`config.mk`:
```
export PLATFORM = ihp-sg13g2
export DESIGN_NAME = oam_dma_arbiter
export DESIGN_NICKNAME = d
export VERILOG_FILES = /design/src/rtl/dmg_mem_pkg.sv /design/src/rtl/oam_dma_seq.sv /design/src/rtl/oam_dma_arbiter.sv
export SDC_FILE = /design/constraint.sdc
export NUM_CORES = 1
export LEC_CHECK = 0
export BUFFER_PORTS_ARGS = -buffer_cell sg13g2_buf_2
export CAP_MARGIN = 20
export CORE_MARGIN = 30
export CORE_UTILIZATION = 43
export CTS_BUF_LIST = sg13g2_buf_8
export DETAILED_ROUTE_END_ITERATION = 10
export PLACE_DENSITY = 0.79
export SLEW_MARGIN = 20
export SYNTH_ARGS = -nofsm -noshare
export SYNTH_HDL_FRONTEND = slang
export SYNTH_SLANG_ARGS = --single-unit
export TNS_END_PERCENT = 100
```
`constraint.sdc`:
```
create_clock -name clk -period 1 [get_ports clk]
set_input_delay 0.1 -clock clk [delete_from_list [all_inputs] [get_ports clk]]
set_output_delay 0.1 -clock clk [all_outputs]
set_load 0.005 [all_outputs]
```
`src/rtl/dmg_mem_pkg.sv`:
```
// Shared types and defaults for the OAM DMA / CPU memory arbiter.
package dmg_mem_pkg;

  typedef enum logic [2:0] {
    IDLE,
    RD,
    WR,
    GAP,
    DONE
  } dma_state_e;

  localparam logic [15:0] OAM_BASE_DEFAULT = 16'hFE00;
  localparam int          DMA_LEN_DEFAULT  = 160;

endpackage

```
`src/rtl/oam_dma_seq.sv`:
```
// OAM DMA sequencer: page latch, byte index and RD/WR address/enable generation.
// Latency: first RD one cycle after dma_start is sampled, one byte per RD+WR pair.
// Backpressure: none; optional GAP slot (ARB_CPU_SLOT_EN, via gap_req) lets the CPU in between bytes.
module oam_dma_seq
  import dmg_mem_pkg::*;
#(
  parameter int                     p_ADDR_BITS = 16,
  parameter int                     p_DMA_LEN   = DMA_LEN_DEFAULT,
  parameter logic [p_ADDR_BITS-1:0] p_OAM_BASE  = p_ADDR_BITS'(OAM_BASE_DEFAULT)
) (
  input  logic                   clk,
  input  logic                   rst_n,
  input  logic                   dma_start,
  input  logic [7:0]             dma_src_page,
  input  logic                   gap_req,
  output dma_state_e             dma_state,
  output logic                   dma_ren,
  output logic                   dma_wen,
  output logic [p_ADDR_BITS-1:0] dma_addr,
  output logic                   dma_busy,
  output logic                   dma_done
);

  dma_state_e state_q, state_d;
  logic [7:0] idx_q, idx_d;
  logic [7:0] page_q, page_d;
  logic       last_byte;

  assign last_byte = (idx_q == 8'(p_DMA_LEN - 1));

  always_ff @(posedge clk) begin
    if (!rst_n) begin
      state_q <= IDLE;
      idx_q   <= 8'h00;
      page_q  <= 8'h00;
    end else begin
      state_q <= state_d;
      idx_q   <= idx_d;
      page_q  <= page_d;
    end
  end

  always_comb begin
    state_d  = state_q;
    idx_d    = idx_q;
    page_d   = page_q;
    dma_ren  = 1'b0;
    dma_wen  = 1'b0;
    // Source index is 8 bits so the read address stays inside the latched page.
    dma_addr = p_ADDR_BITS'({page_q, idx_q});
    case (state_q)
      IDLE: begin
        if (dma_start) begin
          state_d = RD;
          page_d  = dma_src_page;
          idx_d   = 8'h00;
        end
      end
      RD: begin
        dma_ren = 1'b1;
        state_d = WR;
      end
      WR: begin
        dma_wen  = 1'b1;
        dma_addr = p_OAM_BASE + p_ADDR_BITS'(idx_q);
        idx_d    = idx_q + 8'd1;
        if (last_byte)    state_d = DONE;
        else if (gap_req) state_d = GAP;
        else              state_d = RD;
      end
      GAP:     state_d = RD;
      DONE:    state_d = IDLE;
      default: state_d = IDLE;
    endcase
  end

  assign dma_state = state_q;
  assign dma_busy  = (state_q == RD) || (state_q == WR) || (state_q == GAP);
  assign dma_done  = (state_q == DONE);

endmodule

```
`src/rtl/oam_dma_arbiter.sv`:
```
// Arbitrates one single-port sync RAM between the CPU bus and the OAM DMA engine.
// Latency: CPU grant is combinational, read data valid one cycle after a granted read.
// Backpressure: CPU held off (cpu_gnt=0) while DMA owns the port; ARB_CPU_SLOT_EN adds per-byte CPU slots.
module oam_dma_arbiter
  import dmg_mem_pkg::*;
#(
  parameter int                     p_ADDR_BITS = 16,
  parameter int                     p_DATA_BITS = 8,
  parameter int                     p_DMA_LEN   = DMA_LEN_DEFAULT,
  parameter logic [p_ADDR_BITS-1:0] p_OAM_BASE  = p_ADDR_BITS'(OAM_BASE_DEFAULT)
) (
  input  logic                   clk,
  input  logic                   rst_n,
  input  logic                   cpu_req,
  input  logic                   cpu_wen,
  input  logic [p_ADDR_BITS-1:0] cpu_addr,
  input  logic [p_DATA_BITS-1:0] cpu_wdata,
  output logic                   cpu_gnt,
  output logic                   cpu_rvalid,
  output logic [p_DATA_BITS-1:0] cpu_rdata,
  input  logic                   dma_start,
  input  logic [7:0]             dma_src_page,
  output logic                   dma_busy,
  output logic                   dma_done,
  output logic [p_ADDR_BITS-1:0] mem_addr,
  output logic                   mem_ren,
  output logic                   mem_wen,
  output logic [p_DATA_BITS-1:0] mem_data,
  input  logic [p_DATA_BITS-1:0] mem_q
);

  dma_state_e             dma_state;
  logic                   dma_ren;
  logic                   dma_wen;
  logic [p_ADDR_BITS-1:0] dma_addr;
  logic                   gap_req;
  logic                   slot_open;
  logic                   cpu_rvalid_q, cpu_rvalid_d;

`ifdef ARB_CPU_SLOT_EN
  assign gap_req   = cpu_req;
  assign slot_open = (dma_state == GAP);
`else
  assign gap_req   = 1'b0;
  assign slot_open = 1'b0;
`endif

  oam_dma_seq #(
    .p_ADDR_BITS (p_ADDR_BITS),
    .p_DMA_LEN   (p_DMA_LEN),
    .p_OAM_BASE  (p_OAM_BASE)
  ) u_seq (
    .clk          (clk),
    .rst_n        (rst_n),
    .dma_start    (dma_start),
    .dma_src_page (dma_src_page),
    .gap_req      (gap_req),
    .dma_state    (dma_state),
    .dma_ren      (dma_ren),
    .dma_wen      (dma_wen),
    .dma_addr     (dma_addr),
    .dma_busy     (dma_busy),
    .dma_done     (dma_done)
  );

  // RD and WR are back to back, so the CPU can never land between them and overwrite q.
  always_comb begin
    cpu_gnt = rst_n & cpu_req &
              ((dma_state == IDLE) | (dma_state == DONE) | slot_open);
    mem_addr = dma_addr;
    mem_ren  = rst_n & dma_ren;
    mem_wen  = rst_n & dma_wen;
    mem_data = mem_q;
    if (cpu_gnt) begin
      mem_addr = cpu_addr;
      mem_ren  = ~cpu_wen;
      mem_wen  = cpu_wen;
      mem_data = cpu_wdata;
    end
    cpu_rvalid_d = cpu_gnt & ~cpu_wen;
  end

  always_ff @(posedge clk) begin
    if (!rst_n) cpu_rvalid_q <= 1'b0;
    else        cpu_rvalid_q <= cpu_rvalid_d;
  end

  assign cpu_rvalid = cpu_rvalid_q;
  assign cpu_rdata  = mem_q;

endmodule

```
### Yosys cells after proc, flatten, opt, wreduce, memory -nomap -nowiden

Cells that the tools add are included.
W data, S select, Z words.

| storage, ports and cells | value |
|---|---|
| word-level logic and storage cells | 37 |
| output and inout bits | 38 |
| flip-flop bits (word level) | 20 |

| cells by class | value |
|---|---|
| add/subtract/negate cells | 2 |
| bitwise gates (word level) | 7 |
| multiplexer cells | 12 |
| equal/unequal tests | 6 |
| reduce and logical (&&, ||, !) cells | 6 |

Operator list:

| cell | number |
|---|---|
| $mux W16 | 2 |
| $mux W8 | 2 |
| $pmux W8 S2 | 1 |
| $pmux W3 S4 | 1 |
| $add A10 B9 Y11 const A | 1 |
| $add A8 B1 Y8 const B | 1 |
| $eq A8 B8 Y1 const B | 1 |
| $eq A3 B2 Y1 const B | 2 |
| $mux W3 | 2 |
| $and A1 B1 Y1 | 5 |
| $mux W1 | 4 |
| $reduce_and A2 Y1 | 2 |
| $eq A3 B1 Y1 const B | 1 |
| $eq A3 B3 Y1 const B | 1 |
| $logic_not A3 Y1 | 1 |
| $logic_or A1 B1 Y1 | 2 |
| $ne A2 B2 Y1 const B | 1 |
| $reduce_bool A2 Y1 | 1 |
| $not A1 Y1 | 1 |
| $or A1 B1 Y1 | 1 |

### Depth between registers and ports, before layout

Gate-level depths: netlist of the first run.

| logic depth | value |
|---|---|
| word-level depth | 4 |
| mapped depth | 7 |

### Modules after synthesis

A second synthesis of the first run with hierarchy kept.

| second synthesis, totals | value |
|---|---|
| cells, all modules | 164 |
| area total of the unflattened synthesis | 2705.2 um^2 |

By module, submodules not included:

| module | instances | sequential area each (um^2) | cells an instance | area an instance (um^2) |
|---|---|---|---|---|
| oam_dma_seq | 1 | 930.8 | 115 | 1917.7 |
| oam_dma_arbiter | 1 | 49.0 | 49 | 787.4 |

### Worst setup path after synthesis of the first run

Ideal clock, no wire load.

| path | value |
|---|---|
| path kind | reg2reg |
| from | register u_seq.idx_q[0] |
| to | register u_seq.idx_q[6] |
| path slack | 0.086 ns |
| stages on the path, launching flop included | 5 |
| data arrival time | 0.776 ns |
| data required time | 0.862 ns |
| path through | dfrbpq_1 -> nand3_1 -> or2_1 -> or3_1 -> a221oi_1 |

| on the way | value |
|---|---|
| cells in the longest elaborated chain, start to end | 2 |

Ends and longest elaborated chain:

| what | RTL line | source |
|---|---|---|
| from (decl) | oam_dma_seq.sv:25 | `logic [7:0] idx_q, idx_d;` |
| from (signal assigned) | oam_dma_seq.sv:38 | `idx_q <= idx_d;` |
| $add A8 B1 Y8 | oam_dma_seq.sv:66 | `idx_d = idx_q + 8'd1;` |
| $pmux W8 S2 | oam_dma_seq.sv:51 | `case (state_q)` |

No other way between the ends.
A chain may end at the register's enable or synchronous reset.

### Worst setup path after layout of the first run

| path | value |
|---|---|
| from | register u_seq.state_q[0], in the netlist u_seq.dma_state[0] |
| to | output port mem_data[5] |

| on the way | value |
|---|---|
| cells in the longest elaborated chain, start to end | 4 |
| elaborated cells between the ends (all ways) | 5 |
| those cells by class | eq/ne (1); mux (1); bitwise (2); reduce/logical (1) |

Ends and longest elaborated chain:

| what | RTL line | source |
|---|---|---|
| from (decl) | oam_dma_seq.sv:24 | `dma_state_e state_q, state_d;` |
| from (signal assigned) | oam_dma_seq.sv:37 | `state_q <= state_d;` |
| $eq A3 B3 Y1 or $logic_not A3 Y1 (tied branches) | oam_dma_arbiter.sv:69 | `((dma_state == IDLE) \| (dma_state == DONE) \| slot_open);` |
| $or A1 B1 Y1 (*) | oam_dma_arbiter.sv:69 |  |
| $and A1 B1 Y1 (*) | oam_dma_arbiter.sv:68 | `cpu_gnt = rst_n & cpu_req &` |
| $mux W8 (*) | oam_dma_arbiter.sv:74 | `if (cpu_gnt) begin` |
| to (decl) | oam_dma_arbiter.sv:28 | `output logic [p_DATA_BITS-1:0] mem_data,` |

Every way passes the cells marked *; elsewhere a longest branch is shown, timed or not.

==> flow_summary.yaml, run 1 <==
synthesis:
  synthCells: 166
  synth_comb_area_leader: "simple AND/OR/NAND/NOR gates"
  netlist_area_um2: 2470
  ys.flop_type: "dfrbpq_1"
  synth-seq-cells: 20
  synthXorXnorAreaFrac_pct: 0.587
  syn_avg_cell_area_um2: 14.9
  synth_compound_area_share_pct: 12.5
  ys_types: 28
  synth_warnings: 1
  ys_seq_area_share_pct: 39.6
  yosys-mux-area-fraction_pct: 11.0
  synthSimpleGateAreaFrac_pct: 25.0
die:
  die_w_um: 136
  nWellTaps: 0
  die_h_um: 136
  core-area_um2: 5410
  die-area_um2: 18500
  initial_core_util_pct: 45.7
  io-pin-count: 83
  rows: 19
pwr:
  p_int_uw: 1730
  vdd_drop_max_v: 0.00956
  pwr-share-comb_pct: 20.4
  p_sw_share_pct: 19.2
  p_per_area_nw_per_um2: 568
  p_clk_share_pct: 26.7
  p_leak_uw: 0.129
  seqPwrFrac_pct: 52.9
  p_switching_uw: 412
layout:
  regArea_um2: 985
  multi_input_comb_area_um2: 1270
  nets: 340
  area_delta_synth_final_pct: 52.7
  most-common-layout-cells: "93 x buf_2, 21 x buf_1, 20 x a21oi_1, 20 x tiehi"
  nFillCells: 276
  final_common_cell: "buf_2"
  drive_gt1_share_pct: 42.0
  design_area_um2: 3780
  n_antenna_cell: 0
timing:
  slew_headroom_pct: 94.0
  finalSetupTns_ps: -772
  fin_crit_ps: 1060
  period_share_pct: 106
  maxSlewViolCount: 0
  worst_slack_ps: -57.3
  max_clock_freq_mhz: 946
  tightest_slew_ps: 151
  setup_viol: 25
  hold_viol_final: 0
  rsz0062_at_grt: "true"
  drv_fanout: 0
  skew_ps: 2.52
routing:
  postRouteWirelength_mm: 7.58
  dr.pass1.iters: 4
  drc: 0
  post_drt_wl_per_cell_um: 25.9
  num_vias: 1495
  drt_iter0_markers: 133
  drtAntennaViolNets: 0
  vias_per_cell: 5.10
setup_path:
  critical-path-slowest-cell: "dfrbpq_2"
  worstPathArrival_ps: 960
  crit_fanout: 8
  r2r_start: "u_seq.dma_state[1]$_SDFFE_PN0P_"
  crit_type: "register to output pin"
  cp-start-kind: "register"
  crit_path_end_kind: "output pin"
  crit_start: "u_seq.dma_state[0]$_SDFFE_PN0P_"
  rr_worst_depth: 7
  worstPathCellList: "nor2_2 > and3_2 > buf_8 > buf_16 > mux2_1 > buf_2"
  cp_slowest_stage_delay_ps: 190
  cp.required_ps: 900
clock_network:
  cts_max_path_buffers: 2
  cts_tree: "built"
  clockRootBuffer: "buf_8"
  htree_levels: 2
  clkTransAtPathRegs_ps: 30
  hold_buffers: 0
  clock_latency_ps: 140
  cts_buffers: 5
  cts.sinks: 20
outcome:
  outcome: "complete, but fails checks"
  violations: "setup timing"
worst_hold_path:
  hold_class: "input pin to register"
  min_from: "cpu_wen"
  hold-path-cell-count: 2
global_routing:
  antenna_found_initial: 0
  gr-total-overflow: 0
  grt_pass1_wl_mm: 10.5
  first_global_vias: 1521
  grt_max_degree: 9
  track_usage_pct: 5.38
placement:
  placed_cell_area_um2: 3440
  portBuffers: 82
  dp_hpwl_mm: 6.32
  place.gp.congestion: 0.532
job:
  drv_cap: 0
[cell families (layout without fill, tap and decap cells)]
kind of cell | Yosys count | count (layout)
other cells | 1 | 20
mux | 15 | 15
flops | 20 | 20
buf+inv | 30 | 138
xor+xnor | 1 | 1
compound gates | 33 | 33
simple gates | 66 | 66
[power by group through the flow]
stage	clock, uW	combinational [uW]	sequential, uW
finish	572	437	1140
global route	618	478	1140
CTS	581	426	1130
detailed placement	0	396	1140
global placement	0	389	1140
floorplan	0	194	1140
[flip-flops by register name, indices dropped and copies added (netlist names)]
name             cells
u_seq.page_q         8
u_seq.idx_q          8
u_seq.dma_state      3
cpu_rvalid           1
[cells in the mapped netlist (all sizes together), types with 2 or more instances]
cell type | number | area (um2)
a21oi | 20 | 181
a22oi | 3 | 32.5
and3 | 3 | 38.1
buf | 18 | 205
dfrbpq | 20 | 980
inv | 12 | 65.3
mux2 | 15 | 272
nand2 | 17 | 123
nand3 | 13 | 118
nand4 | 5 | 54.4
nor2 | 8 | 65.3
nor2b | 3 | 38.1
nor3 | 9 | 81.6
nor4 | 2 | 32.7
o21ai | 9 | 81.6
or2 | 2 | 18.1
[what timing repair did]
action,4_1_cts,5_1_grt
resized for setup,17,8
setup buffers,5,5
pin swaps,7,5
endpoints found under the setup margin,29,39
hold endpoints to repair,0,0
[per-stage QoR]
step	cells	power [uW]	worst slack [ps]	hold WS [ps]	utilization [%]
2_1_floorplan	185	1330	85.6	154	-
3_3_place_gp	278	1530	37.3	230	63.6
3_5_place_dp	278	1540	-17.3	239	63.6
4_1_cts	288	2140	-70.2	87.4	68.2
5_1_grt	293	2230	-125	86.9	69.8
6_report	293	2150	-57.3	88.3	69.8
[critical path, delay by kind of cell, from the launching register on]
family	cells	cell delay, ps
buffers and inverters	3	250
flip-flops	1	190
multiplexers	1	150
AND/OR/NAND/NOR	2	220
[layout make-up]
type                            count  area share, %
Multi-Input combinational cell    115           33.5
Timing Repair Buffer              121           31.7
Sequential cell                    20           26.1
Tie cell                           20           3.84
Clock buffer                        5           3.12
Inverter                           12           1.73
[worst paths after layout]
check	end	slack, ps
setup reg to reg	u_seq.idx_q[7]$_SDFFE_PN0P_	-40
hold / removal	cpu_rvalid$_SDFF_PN0_	90
hold reg to reg	u_seq.page_q[5]$_SDFFE_PN0P_	300
setup / recovery	mem_data[5]	-60
[routing by layer]
layer	global-route usage, %	routed length (um)	vias up	part of all wire, %
Metal5	0	0	-	0
Metal4	0	116	0	1.5
Metal3	7.48	2860	31	38
Metal2	14.9	4600	642	61
Metal1	-	-	822	-
No activity file was read; power rests on OpenSTA's default activity.
==> inputs of run 2 (changes only) <==
- CELL_PAD_IN_SITES_DETAIL_PLACEMENT: default -> 1
- CELL_PAD_IN_SITES_GLOBAL_PLACEMENT: default -> 1
- CORE_UTILIZATION: 43 -> 32
- PLACE_DENSITY: 0.79 -> default
- PLACE_DENSITY_LB_ADDON: default -> 0.1
==> run 2 against run 1 <==
Against the previous run: the run still ends with setup timing unresolved; utilization down 18 points; critical path type unchanged; fmax is 2.1% lower; first-iteration DRC count fell by 50%; clock skew hardly changed; hold slack better by 0.64 ps; routed wire length up 12%; largest cell class is now non-clock buffers; critical path depth is the same; combinational power grew 13%; setup slack lost 23 ps; sequential cell count did not move.
==> flow_summary.yaml, run 2 (same netlist as run 1, synthesis figures left out) <==
routing:
  dr.pass1.iters: 4
  num_vias: 1511
  drc: 0
  vias_per_cell: 5.04
  drtAntennaViolNets: 0
  drt_iter0_markers: 67
  postRouteWirelength_mm: 8.48
  post_drt_wl_per_cell_um: 28.3
timing:
  maxSlewViolCount: 0
  slew_headroom_pct: 94.4
  worst_slack_ps: -80.0
  fin_crit_ps: 1080
  setup_viol: 28
  hold_viol_final: 0
  max_clock_freq_mhz: 926
  period_share_pct: 108
  skew_ps: 2.79
  tightest_slew_ps: 141
  rsz0062_at_grt: "true"
  drv_fanout: 0
clock_network:
  htree_levels: 2
  clkTransAtPathRegs_ps: 30
  cts_max_path_buffers: 2
  cts_tree: "built"
  cts_buffers: 5
  clockRootBuffer: "buf_8"
  clock_latency_ps: 140
  cts.sinks: 20
setup_path:
  cp-start-kind: "register"
  worstPathArrival_ps: 980
  crit_fanout: 7
  crit_path_end_kind: "output pin"
  crit_type: "register to output pin"
  cp.required_ps: 900
layout:
  most-common-layout-cells: "90 x buf_2, 22 x buf_1, 20 x tiehi"
  fin_cells: 300
  nets: 347
  design_area_um2: 3960
  n_antenna_cell: 0
  drive_gt1_share_pct: 43.7
  area_delta_synth_final_pct: 60.2
  final_common_cell: "buf_2"
placement:
  numPlacedInstances: 280
  dp_hpwl_mm: 7.06
  place.gp.congestion: 0.649
  portBuffers: 82
  pre_cts_ws_ps: 2.94
  placed_cell_area_um2: 3470
outcome:
  violations: "setup timing"
  outcome: "complete, but fails checks"
global_routing:
  grt_pass1_wl_mm: 12.1
  grt_max_degree: 9
  gr-total-overflow: 0
  track_usage_pct: 5.14
  antenna_found_initial: 0
  first_global_vias: 1714
worst_hold_path:
  hold_class: "input pin to register"
pwr:
  p_leak_uw: 0.224
  fin_total_pwr_uw: 2200
  vdd_drop_max_v: 0.00345
  p_per_area_nw_per_um2: 556
die:
  initial_core_util_pct: 32.6
  rows: 23
  die-area_um2: 21900
  io-pin-count: 83
  die_h_um: 148
  die_w_um: 148
  core-area_um2: 7600
  nWellTaps: 0
job:
  drv_cap: 0
[run 2: cell count changes in the layout (fill, tap and decap cells not counted), moves of 2 or more]
cell	before	now
nand2_1	17	15
nand2_2	0	2
a21oi_1	20	18
nor3_2	5	3
buf_8	9	17
a21oi_2	0	2
nor3_1	4	6
buf_2	93	90
[run 2: through the flow]
step	utilization [%]	hold slack, ps	setup TNS [ps]
detailed placement	45.7	236	0
global placement	45.7	232	0
floorplan	-	154	0
finish	52.2	89.0	-1460
CTS	49.3	83.5	-1390
global route	52.2	87.7	-3630
[run 2: worst paths after layout]
check / start / end / slack, ps / depth (start not counted)
max reg2reg: u_seq.dma_state[1]$_SDFFE_PN0P_ / u_seq.idx_q[5]$_SDFFE_PN0P_ / -20 / 8
min reg2reg: u_seq.page_q[5]$_SDFFE_PN0P_ / u_seq.page_q[5]$_SDFFE_PN0P_ / 300 / 2
min: cpu_wen / cpu_rvalid$_SDFF_PN0_ / 90 / 2
max: u_seq.dma_state[1]$_SDFFE_PN0P_ / mem_addr[3] / -80 / 6
[run 2: routing by layer]
metal | vias up | GRT usage, % | wire length [um]
Metal1 | 835 | - | -
Metal3 | 2 | 9.15 | 4190
Metal4 | 0 | 0 | 8
Metal5 | - | 0 | 0
Metal2 | 674 | 11.6 | 4280
[run 2: area by class of cell]
type	count	area, um2
clock buffers	5	118
fillers	570	3630
inverters	12	67.1
multi-input cells	115	1270
flip-flops and latches	20	983
tie cells	20	145
repair buffers	128	1380
[run 2: critical path: stages (launching register included)]
cell	delay (ps)
dfrbpq_2	180
nor2_2	60
and3_2	170
buf_8	100
buf_2	90
mux2_1	150
buf_2	80
[run 2: repair_timing]
action,in CTS,in global routing
pin swaps,4,10
endpoints found under the setup margin,27,42
hold buffers,0,0
gates resized for setup,13,26
hold endpoints to repair,0,0
setup buffers,10,5
gates cloned,0,0
[run 2: power breakdown]
group / internal (uW) / switching, uW / total, uW
Combinational: 278 / 215 / 493
Clock: 368 / 210 / 578
Sequential: 1120 / 9.79 / 1130
==> inputs of run 3 (changes only) <==
- CORE_UTILIZATION: 32 -> 35
- clock period: 1 -> 1.2 ns (I/O delays scaled with it)
==> run 3 against run 2 <==
Against the previous run: utilization is 1.2 points lower; cell area fell by 11%; sequential share of layout area increased by 2.9 points; non-clock buffer count shrank 21; first-iteration DRC count shrank 12%; clock power is 17% lower; sequential cell count did not move; sequential power shrank 16%; total power decreased by 21%; combinational power shrank 34%; the run now ends clean; routed wire length decreased by 9.7%.
==> flow_summary.yaml, run 3 (same netlist as run 1, synthesis figures left out) <==
die:
  die_h_um: 144
  nWellTaps: 0
  die-area_um2: 20800
  io-pin-count: 83
  initial_core_util_pct: 35.6
  die_w_um: 144
  rows: 22
  core-area_um2: 6950
clock_network:
  htree_levels: 2
  hold_buffers: 0
  clockRootBuffer: "buf_8"
  clock_latency_ps: 140
  cts.sinks: 20
  cts_max_path_buffers: 2
  clkTransAtPathRegs_ps: 20
  cts_buffers: 5
  cts_tree: "built"
routing:
  drt_iter0_markers: 59
  postRouteWirelength_mm: 7.66
  drtAntennaViolNets: 0
  num_vias: 1457
  drc: 0
  dr.pass1.iters: 4
  vias_per_cell: 5.22
  post_drt_wl_per_cell_um: 27.5
global_routing:
  gr-total-overflow: 0
  first_global_vias: 1520
  track_usage_pct: 4.90
  grt_pass1_wl_mm: 11.2
  antenna_found_initial: 0
  grt_max_degree: 9
timing:
  drv_fanout: 0
  maxSlewViolCount: 0
  skew_ps: 1.32
  setup_viol: 0
  period_share_pct: 94.0
  max_clock_freq_mhz: 886
  hold_viol_final: 0
  tightest_slew_ps: 289
  slew_headroom_pct: 88.5
  fin_crit_ps: 1130
setup_path:
  cp.required_ps: 1080
  r2r_setup_slack_ps: 80
  rr_worst_depth: 5
  cp-start-kind: "register"
  crit_type: "register to output pin"
  crit_path_end_kind: "output pin"
  worstPathArrival_ps: 1010
  crit_fanout: 7
placement:
  portBuffers: 82
  placed_cell_area_um2: 3340
  dp_hpwl_mm: 6.51
  place.gp.congestion: 0.604
job:
  drv_cap: 0
pwr:
  p_per_area_nw_per_um2: 494
  fin_total_pwr_uw: 1750
  vdd_drop_max_v: 0.00490
  p_leak_uw: 0.200
layout:
  final_common_cell: "buf_2"
  design_area_um2: 3540
  drive_gt1_share_pct: 36.9
  nFillCells: 538
  nets: 326
  n_antenna_cell: 0
  post-route-util_pct: 51.0
  area_delta_synth_final_pct: 43.2
  most-common-layout-cells: "82 x buf_2, 20 x a21oi_1, 20 x tiehi"
outcome:
  outcome: "completed"
worst_hold_path:
  hold-path-cell-count: 2
  hold_class: "input pin to register"
-- run 3: worst max-delay path, stage by stage (launching register included) --
cell,delay [ps]
dfrbpq_2,200
nor2_2,70
and3_2,190
buf_8,100
buf_8,70
mux2_1,150
buf_2,90
-- run 3: stage by stage --
| step | setup TNS, ps | hold WS (ps) | setup slack (ps) | cells |
|---|---|---|---|---|
| 2_1_floorplan | 0 | 174 | 286 | 185 |
| 3_3_place_gp | 0 | 267 | 127 | 266 |
| 5_1_grt | -27.3 | 106 | -8.64 | 279 |
| 6_report | 0 | 111 | 71.7 | 279 |
| 4_1_cts | 0 | 104 | 0.180 | 271 |
| 3_5_place_dp | 0 | 258 | 106 | 266 |
-- run 3: timing repair --
| item | 4_1_cts | 5_1_grt |
|---|---|---|
| setup buffers | 0 | 8 |
| pin swaps | 0 | 3 |
| endpoints found under the setup margin | 18 | 22 |
| resized for setup | 3 | 3 |
-- run 3: worst paths after layout --
path | startpoint | to
worst max-delay path | u_seq.dma_state[1]$_SDFFE_PN0P_ | mem_data[6]
worst min register to register | u_seq.page_q[6]$_SDFFE_PN0P_ | u_seq.page_q[6]$_SDFFE_PN0P_
worst max register to register | u_seq.dma_state[2]$_SDFFE_PN0P_ | u_seq.idx_q[7]$_SDFFE_PN0P_
worst min-delay path | cpu_wen | cpu_rvalid$_SDFF_PN0_
-- run 3: where the power goes --
part	total (uW)	internal, uW	switching, uW
clock	478	306	172
combinational	326	172	154
sequential	946	936	9.88
total	1750	1410	336
-- run 3: cell type report --
cell class,count,area [um2],area share [%]
Clock buffer,5,118,3.33
Inverter,12,65.3,1.84
Multi-Input combinational cell,115,1230,34.6
Sequential cell,20,982,27.7
Tie cell,20,145,4.10
Timing Repair Buffer,107,1010,28.4
-- run 3: metal layers --
| layer | vias up | wire length (um) | global-route usage (%) |
|---|---|---|---|
| Metal1 | 791 | - | - |
| Metal2 | 651 | 3700 | 10.5 |
| Metal3 | 13 | 3930 | 9.19 |
| Metal4 | 2 | 27 | 0 |
| Metal5 | - | 6 | 0 |
